<file path="src/rtl/dmem_port_arbiter.sv">
// dmem_port_arbiter: shares the single-port data memory between the pipeline
// MEM stage (CPU) and the seven-segment memory viewer (DBG).
// The CPU normally wins.  A waiting DBG request is forced in after STARVE_MAX
// consecutive CPU-granted cycles, and the CPU is stalled only in that cycle.
// data_mem reads are combinational.  Writes commit on the clk_dvid edge.
// Optional build macro DMEM_ARB_STATS_EN enables the stall_cycles and
// dbg_grants counters.  When it is undefined, both ports are tied to zero.
module dmem_port_arbiter #(
  parameter int ADDR_W     = 10,
  parameter int DATA_W     = 32,
  parameter int STARVE_MAX = 4
) (
  input  logic              clk_dvid,
  input  logic              reset,
  input  logic              cpu_req,
  input  logic              cpu_we,
  input  logic [3:0]        cpu_sel,
  input  logic [ADDR_W-1:0] cpu_addr,
  input  logic [DATA_W-1:0] cpu_wdata,
  output logic [DATA_W-1:0] cpu_rdata,
  output logic              cpu_stall,
  input  logic              dbg_req,
  input  logic [ADDR_W-1:0] dbg_addr,
  output logic              dbg_ack,
  output logic [DATA_W-1:0] dbg_rdata,
  output logic [ADDR_W-1:0] mem_A,
  output logic [DATA_W-1:0] mem_inD,
  output logic [3:0]        mem_sel,
  output logic              mem_str,
  input  logic [DATA_W-1:0] mem_outD,
  output logic [1:0]        owner,
  output logic [31:0]       stall_cycles,
  output logic [31:0]       dbg_grants
);

  localparam logic [3:0] STARVE_LIM = 4'(STARVE_MAX);

  typedef enum logic [1:0] {
    D_IDLE  = 2'd0,
    D_WAIT  = 2'd1,
    D_GRANT = 2'd2,
    D_ACK   = 2'd3
  } dbg_state_t;

  dbg_state_t        state_reg;
  dbg_state_t        state_next;
  logic [3:0]        starve_cnt_reg;
  logic [DATA_W-1:0] dbg_rdata_reg;
  logic              dbg_grant;

  // DBG owns the port while waiting if the CPU is idle or has used up its
  // starvation budget.
  assign dbg_grant = (state_reg == D_WAIT) &&
                     (!cpu_req || (starve_cnt_reg == STARVE_LIM));

  // The CPU sees whatever data_mem drives.  It is only meaningful when the
  // CPU holds the port.
  assign cpu_rdata = mem_outD;
  assign dbg_rdata = dbg_rdata_reg;

  // FSM state register
  always_ff @(posedge clk_dvid or negedge reset) begin
    if (!reset) begin
      state_reg <= D_IDLE;
    end else begin
      state_reg <= state_next;
    end
  end

  // FSM next state: request -> wait -> grant -> ack -> idle
  always_comb begin
    state_next = state_reg;
    case (state_reg)
      D_IDLE:  if (dbg_req) state_next = D_WAIT;
      D_WAIT:  if (dbg_grant) state_next = D_GRANT;
      D_GRANT: state_next = D_ACK;
      D_ACK:   state_next = D_IDLE;
      default: state_next = D_IDLE;
    endcase
  end

  // FSM outputs and memory port mux (DBG grant overrides the CPU)
  always_comb begin
    mem_A     = cpu_addr;
    mem_inD   = cpu_wdata;
    mem_sel   = 4'b0000;
    mem_str   = 1'b0;
    owner     = 2'b00;
    cpu_stall = 1'b0;
    dbg_ack   = (state_reg == D_ACK);
    if (dbg_grant) begin
      mem_A     = dbg_addr;
      mem_sel   = 4'b1111;
      owner     = 2'b10;
      cpu_stall = cpu_req;
    end else if (cpu_req) begin
      mem_sel   = cpu_sel;
      mem_str   = cpu_we;
      owner     = 2'b01;
    end
  end

  // Count CPU wins while DBG waits.  The count saturates at the limit and
  // clears outside D_WAIT or on a grant.
  always_ff @(posedge clk_dvid or negedge reset) begin
    if (!reset) begin
      starve_cnt_reg <= 4'd0;
    end else if ((state_reg != D_WAIT) || dbg_grant) begin
      starve_cnt_reg <= 4'd0;
    end else if (cpu_req && (starve_cnt_reg != STARVE_LIM)) begin
      starve_cnt_reg <= starve_cnt_reg + 4'd1;
    end
  end

  // Capture the viewer's word on the grant edge.  It holds until the next
  // grant.
  always_ff @(posedge clk_dvid or negedge reset) begin
    if (!reset) begin
      dbg_rdata_reg <= '0;
    end else if (dbg_grant) begin
      dbg_rdata_reg <= mem_outD;
    end
  end

`ifdef DMEM_ARB_STATS_EN
  logic [31:0] stall_cycles_reg;
  logic [31:0] dbg_grants_reg;

  // Free-running statistics that wrap naturally at 2^32
  always_ff @(posedge clk_dvid or negedge reset) begin
    if (!reset) begin
      stall_cycles_reg <= 32'd0;
      dbg_grants_reg   <= 32'd0;
    end else begin
      if (cpu_stall) stall_cycles_reg <= stall_cycles_reg + 32'd1;
      if (dbg_grant) dbg_grants_reg   <= dbg_grants_reg + 32'd1;
    end
  end

  assign stall_cycles = stall_cycles_reg;
  assign dbg_grants   = dbg_grants_reg;
`else
  assign stall_cycles = 32'd0;
  assign dbg_grants   = 32'd0;
`endif

endmodule
</file>
<file path="config.mk">
export PLATFORM = asap7
export DESIGN_NAME = dmem_port_arbiter
export DESIGN_NICKNAME = d
export VERILOG_FILES = /design/src/rtl/dmem_port_arbiter.sv
export SDC_FILE = /design/constraint.sdc
export NUM_CORES = 1
export LEC_CHECK = 0
export BUFFER_PORTS_ARGS = -buffer_cell BUFx4_ASAP7_75t_R
export CAP_MARGIN = 20
export CORE_MARGIN = 1.5
export CORE_UTILIZATION = 30
export CORNER = WC
export CTS_BUF_LIST = BUFx4_ASAP7_75t_R BUFx8_ASAP7_75t_R
export DETAILED_ROUTE_END_ITERATION = 12
export GPL_ROUTABILITY_DRIVEN = 0
export PLACE_DENSITY = 0.68
export SYNTH_ARGS = -nofsm -noshare
export SYNTH_HDL_FRONTEND = slang
export SYNTH_SLANG_ARGS = --single-unit
</file>
<file path="constraint.sdc">
# times in ps, capacitances in fF
create_clock -name clk_dvid -period 1000 [get_ports clk_dvid]
set_input_delay 50 -clock clk_dvid [delete_from_list [all_inputs] [get_ports clk_dvid]]
set_output_delay 50 -clock clk_dvid [all_outputs]
set_load 2 [all_outputs]
</file>
[Word-level counts from Yosys, hierarchy flattened]
Index checks and enable logic that the tools add are counted.
Operators by class
  $add $sub $neg: 1
  equality and inequality tests: 8
  mux-type cells: 13
  reduce and logical (&&, ||, !) cells: 8
Operator list (number)
  4-bit two-way mux: 4
  10-bit two-way mux: 1
  2-bit case mux with 4 select lines: 1
  2-bit two-way mux: 3
  4-bit by 1-bit adder with 4-bit output, second input constant: 1
  2-bit equality test, second input constant: 2
  4-bit by 3-bit equality test with 1-bit output, second input constant: 1
  1-bit two-way mux: 4
  2-bit != test, second input constant: 2
  4-bit by 3-bit != test with 1-bit output, second input constant: 1
  2-bit by 1-bit equality test with 1-bit output, second input constant: 1
  1-bit logical AND: 2
  2-bit logical NOT: 1
  1-bit logical OR: 2
  2-bit by 1-bit != test with 1-bit output, second input constant: 1
  2-bit AND reduction: 1
  2-bit nonzero test: 1
  1-bit logical NOT: 1
Storage, ports and cells
  bits in registers: 38
  bits of input ports: 93
  output and inout bits: 179
  logic and storage cells: 33

[Depth between registers and ports, before layout]
Gate-level depths: netlist of the first run.
  depth after elaboration: 5
  depth in mapped cells: 6
  gate-level depth less buffers: 4

[Worst setup path after synthesis of the first run]
OpenSTA, ideal clock, no wires.
  kind: register -> output
  start point: reg starve_cnt_reg[1]
  end point: out cpu_stall
  data arrival time: 321.0 ps
  required time: 950.0 ps
  slack: 629.0 ps
  stages on the path, launching flop included: 7
  path buffers: 2
  path through: DFFASRHQNx1 NAND2x1 OA31x2 NOR2x2 BUFx6f BUFx12f AND2x2
On the way
  word-level cells in the longest chain between the ends: 4
RTL lines
  start: declaration: line 47  | logic [3:0] starve_cnt_reg;
  start signal: assignment: line 111  | starve_cnt_reg <= starve_cnt_reg + 4'd1;
  4-bit by 3-bit equality test with 1-bit output: line 54  | (!cpu_req || (starve_cnt_reg == STARVE_LIM));
  1-bit logical OR: line 54
  1-bit logical AND: line 53  | assign dbg_grant = (state_reg == D_WAIT) &&
  net dbg_grant: line 49  | logic dbg_grant;
  1-bit two-way mux: line 91  | if (dbg_grant) begin
  end: declaration: line 21  | output logic cpu_stall,
The timed path passes the listed nets, and every way through them passes these cells.

[Worst setup path in the final report of the first run]
  start point: reg starve_cnt_reg[0]
  end point: out mem_A[6]
On the way
  word-level cells in the longest chain between the ends: 4
RTL lines
  4-bit by 3-bit equality test with 1-bit output: line 54
  1-bit logical OR: line 54
  1-bit logical AND: line 53
  10-bit two-way mux: line 91
  end: declaration: line 26  | output logic [ADDR_W-1:0] mem_A,
No other way between the ends.

==> flow_summary.toml, run 1 <==
[outcome]
outcome = "complete, no violations"

[cts]
cts_buffers = 5
cts_tree = "built"
cts_setup_buffers = 0
postCtsHoldBufs = 1
root_buffer = "BUFx4"
clock-sinks = 38
post_cts_resized = 0
clk_latency_ps = 80
h-tree-depth = 2
clk_path_buf_depth = 2
clk_pin_slew_worst_paths_ps = 35

[sta]
setup_viol = 0
skew_ps = 4.908
period_share = 0.6788
relSlewSlack = 0.3033
rsz0062_at_grt = "false"
worstMarginPinSlew_ps = 222.9
fmax_mhz = 1473
finalHoldViolations = 0
finalMaxSlewViolations = 0
tns_ps = 0
post-route-worst-setup-slack_ps = 321.2
fin_crit_ps = 678.8

[cells_and_area]
syn2layout_area_growth_pct = 30.75
num_antenna_cells = 0
fillers = 659
layout.nets = 530
fin_util = 0.4076
final_cells = 518
largest_reg_flops = 32
layout-drive-gt1-share = 0.4726

[routing]
vias_per_cell = 5.651
wl_per_cell_um = 2.052
dr.pass1.iters = 3
drt_iter0_markers = 39
route.detailed.drc = 0
num_vias = 2927
wirelength_mm = 1.063
ant_nets = 0

[placed_design]
port_buffers = 143
pre_cts_slack_ps = 412.2
placed_cells = 509
hpwlAfterDp_um = 906.9

[setup_path]
critPathSlowestCell = "DFFASRHQNx1"
critPathKind = "flop to output pin"
end_kind = "output pin"
cp_data_required_time_ps = 950
slowest_delay_ps = 125
cp.arrival_ps = 629
cp_cell_sequence = "NAND2x1 > OA31x2 > NOR2x2 > BUFx2 > AO21x1 > BUFx4"
cp_max_fo = 29
cp-start-kind = "flop"

[global_routing]
grt_util_all_layers = 0.06237
m3_usage = 0.1147
grt_pass1_wl_mm = 1.552
busiest_layer = "M3"
grt_use_m2 = 0.1127
grt_pass1_vias = 2783
use_m4 = 0.04527
grt_max_degree = 44
grt_remaining_overflow = 0

[power]
power_density_mw_per_mm2 = 4179
p_leak_nw = 497.7
ir_worst_vdd_v = 0.001423

[floorplan]
die_w_um = 14.17
die-area_um2 = 200.9
io_pins = 272
placementRows = 40
core_um2 = 120.1
die-height_um = 14.17
start_util = 0.3118

[synthesis]
async_flop_share = 1.000
synth-main-ff-cell = "DFFASRHQNx1"
avgSynthCellArea_um2 = 0.1149
ys_ff_latch = 38
yosysSeqAreaShare = 0.3846
yosysUniqueCellTypes = 21
synth_area_um2 = 37.46
syn_inst = 326
yosys_warnings = 1

[hold_path]
hp-class = "input pin to asynchronous set/reset pin"

[flow_run]
drv_cap = 0
-- logic make-up after synthesis --
kind of cell	share of synthesized area
compound gates	0.1662
simple gates	0.1063
xor+xnor	0.008564
buf+inv	0.3320
other cells	0.002336
flops	0.3846
-- worst max-delay path, delay by kind of cell (launching register included) --
family          cells  cell delay (ps)
compound gates      2              148
buf+inv             2              142
flops               1              125
simple gates        2              121
-- worst paths after layout --
path | cells past startpoint | slack (ps) | start | to
worst max-delay path | 6 | 321 | starve_cnt_reg[0] | mem_A[6]
max in group asynchronous | 2 | 938 | reset | dbg_rdata[8]
worst min-delay path | 2 | 7 | reset | dbg_rdata[11]
min in group clk_dvid | 3 | 39 | dbg_req | state_reg[0]
worst max register to register | 5 | 478 | starve_cnt_reg[0] | dbg_rdata[4]
worst min register to register | 2 | 105 | dbg_rdata[14] | dbg_rdata[14]
-- through the flow --
step	power [mW]	area, um2	hold slack, ps
floorplan	0.1466	41.83	21.75
global placement	0.1842	48.07	85.96
detailed placement	0.1852	48.07	85.86
CTS	0.2071	48.97	13.35
global route	0.2141	48.97	13.07
finish	0.2047	48.97	7.463
-- cells in the mapped netlist (3+ instances only) --
master	count	area, um2
BUFx6f	4	0.5832
OR3x1	33	2.887
AND2x2	3	0.2624
OA21x2	44	4.491
INVx1	35	1.531
AND3x1	3	0.2624
AO21x1	16	1.400
DFFASRHQNx1	38	14.41
BUFx2	138	10.06
-- final cells by class --
class	count	area, um2	share of cell area
clock buffer	6	0.6853	0.01399
clock inverter	2	0.1458	0.002977
inverter	35	1.531	0.03126
multi-input combinational	108	10.53	0.2149
sequential	38	14.41	0.2941
tap	80	2.333	0.04763
tie	102	4.461	0.09110
timing repair buffer	147	14.89	0.3040
-- routing by layer --
metal / wire length (um) / vias up
M1: - / 1018
M2: 332 / 1444
M3: 454 / 285
M4: 152 / 168
M5: 122 / 12
M6: 2 / 0
M7: 0 / -
-- power by group --
| group | internal, mW | total (mW) | leakage (nW) | switching (mW) |
|---|---|---|---|---|
| registers | 0.0591 | 0.0651 | 97.8 | 0.00584 |
| logic | 0.0636 | 0.118 | 386 | 0.0538 |
| clock network | 0.0103 | 0.0218 | 13.7 | 0.0115 |
-- cell usage in the layout, fill, tap and decap left out, types with 3 or more instances in the layout --
cell type,netlist,layout
AO21x1,16,16
TIELOx1,1,64
AND2x2,3,3
BUFx4,0,148
BUFx2,138,4
TIEHIx1,1,38
DFFASRHQNx1,38,38
INVx1,35,35
OR3x1,33,33
OA21x2,44,44
AND3x1,3,3
No activity file was read; power rests on OpenSTA's default activity.
==> inputs of run 2 (changes only) <==
Clock period 1000 ps to 650 ps, I/O delays scaled along.
==> run 2 against run 1 <==
  * Cell area is 0.36% higher
  * Hold slack improved by 5.6 ps
  * Highest routed layer unchanged
  * Cell count grew 0.39%
  * Non-clock buffer count up 2
  * Sequential power increased by 54%
  * Clock power rose by 60%
  * First-iteration DRC count is 100% higher
  * Total power is 54% higher
  * Sequential share of layout area fell by 0.10 points
  * Critical path type unchanged
==> flow_summary.toml, run 2 (synthesized netlist as in run 1, its figures left out) <==
[outcome]
outcome = "complete, no violations"

[cts]
clk_path_buf_depth = 2
clk_latency_ps = 80
cts_tree = "built"
cts_buffers = 5
clk_pin_slew_worst_paths_ps = 35
cts_setup_buffers = 0
clock-sinks = 38
root_buffer = "BUFx4"
h-tree-depth = 2

[routing]
vias_per_cell = 5.552
wl_per_cell_um = 1.994
ant_nets = 0
route.m4.wl_um = 134
wirelength_mm = 1.037
wl_m3_um = 432
drt_iter0_markers = 79
dr.pass1.iters = 3
num_vias = 2887
route.detailed.drc = 0
route.layer.m2.wl_um = 338

[setup_path]
rr_startpoint = "starve_cnt_reg[0]"
r2r_cells = 5
cp.arrival_ps = 519
cp_data_required_time_ps = 618
r2r_slack_ps = 195
end_kind = "output pin"
cp_max_fo = 48
regToRegEndpoint = "dbg_rdata[7]"
critPathKind = "flop to output pin"
cp-start-kind = "flop"

[cells_and_area]
fin_util = 0.4091
layout-drive-gt1-share = 0.4750
num_antenna_cells = 0
layout.nets = 532
layout_commonest_cell = "BUFx4"
largest_reg_flops = 32
final_cell_mix = "BUFx4 (149), TIELOx1 (64), OA21x2 (44), DFFASRHQNx1 (38), TIEHIx1 (38)"
syn2layout_area_growth_pct = 31.22
fillers = 634

[floorplan]
die-height_um = 14.17
core_um2 = 120.1
placementRows = 40
die_w_um = 14.17
die-area_um2 = 200.9
start_util = 0.3118
io_pins = 272

[global_routing]
grt_pass1_vias = 2775
grt_util_all_layers = 0.06000
grt_pass1_wl_mm = 1.518
grt_remaining_overflow = 0
grt_max_degree = 49

[power]
pwr-share-seq = 0.317
clkPwrFrac = 0.110
p_sw_uw = 109.0
ir_worst_vdd_v = 0.002395
p_int_uw = 206.4
share_comb_of_total_power = 0.573
power_density_mw_per_mm2 = 6426
power.total_uw = 315.8
p_leak_nw = 500.3
sw_frac_of_total = 0.3450

[sta]
fmax_mhz = 1815
worstMarginPinSlew_ps = 223.8
finalMaxSlewViolations = 0
rsz0062_at_grt = "false"
tns_ps = 0
setup_viol = 0
period_share = 0.8477
relSlewSlack = 0.3005
fin_crit_ps = 551.0
skew_ps = 5.342
finalHoldViolations = 0

[flow_run]
drv_cap = 0

[placed_design]
hpwlAfterDp_um = 859.8
port_buffers = 143

[hold_path]
hp-class = "input pin to asynchronous set/reset pin"
run 2: cell types whose count changed in the layout (fill, tap and decap cells not counted), sizes merged:
cell / before / now
INV: 37 / 36
BUF: 153 / 156
run 2: through the flow:
step,hold slack (ps),cells,instance area [um2],setup WS [ps]
floorplan,4.252,426,41.83,296.5
global placement,65.04,509,48.08,195.4
detailed placement,65.04,509,48.08,190.5
CTS,12.10,520,49.15,95.77
global route,14.15,520,49.15,77.82
finish,13.04,520,49.15,98.98
run 2: routing by layer:
layer  track usage  share of wire  vias up
M7               0              0        -
M6        0.001873         0.0019        0
M5         0.03670           0.12       12
M4         0.03826           0.13      164
M3          0.1097           0.42      301
M2          0.1124           0.33     1388
M1               -              -     1022
run 2: worst max-delay path by stage:
stage / start / to / slack, ps / cells after the start
5_1_grt: state_reg[0] / mem_str / 78 / 6
4_1_cts: starve_cnt_reg[0] / mem_str / 96 / 6
3_5_place_dp: starve_cnt_reg[1] / mem_str / 190 / 6
6_report: starve_cnt_reg[0] / mem_str / 99 / 6
3_3_place_gp: starve_cnt_reg[1] / mem_str / 195 / 6
2_1_floorplan: starve_cnt_reg[1] / cpu_stall / 296 / 6
run 2: what timing repair did:
| action | 4_1_cts | 5_1_grt |
|---|---|---|
| endpoints found under the hold margin | 38 | 0 |
| resized for setup | 0 | 0 |
| hold buffers | 3 | 0 |
run 2: critical path: stages, from the launching register on:
cell,delay [ps]
DFFASRHQNx1,124
NAND2x1,34
OA31x2,51
BUFx3,90
OA21x2,66
AND2x2,31
BUFx4,35
run 2: cell type report:
class / count / area, um2 / area share
well taps: 80 / 2.333 / 0.04746
flip-flops and latches: 38 / 14.41 / 0.2931
inverters: 35 / 1.531 / 0.03115
repair buffers: 149 / 15.05 / 0.3061
tie cells: 102 / 4.461 / 0.09077
multi-input cells: 108 / 10.53 / 0.2142
clock buffers: 7 / 0.7873 / 0.01602
clock inverters: 1 / 0.05832 / 0.001187
run 2: power by group through the flow:
stage	sequential [mW]	clock [mW]	combinational, mW
floorplan	0.101	0	0.125
detailed placement	0.102	0	0.183
CTS	0.100	0.0361	0.184
finish	0.100	0.0348	0.181
global placement	0.101	0	0.182
global route	0.101	0.0374	0.191
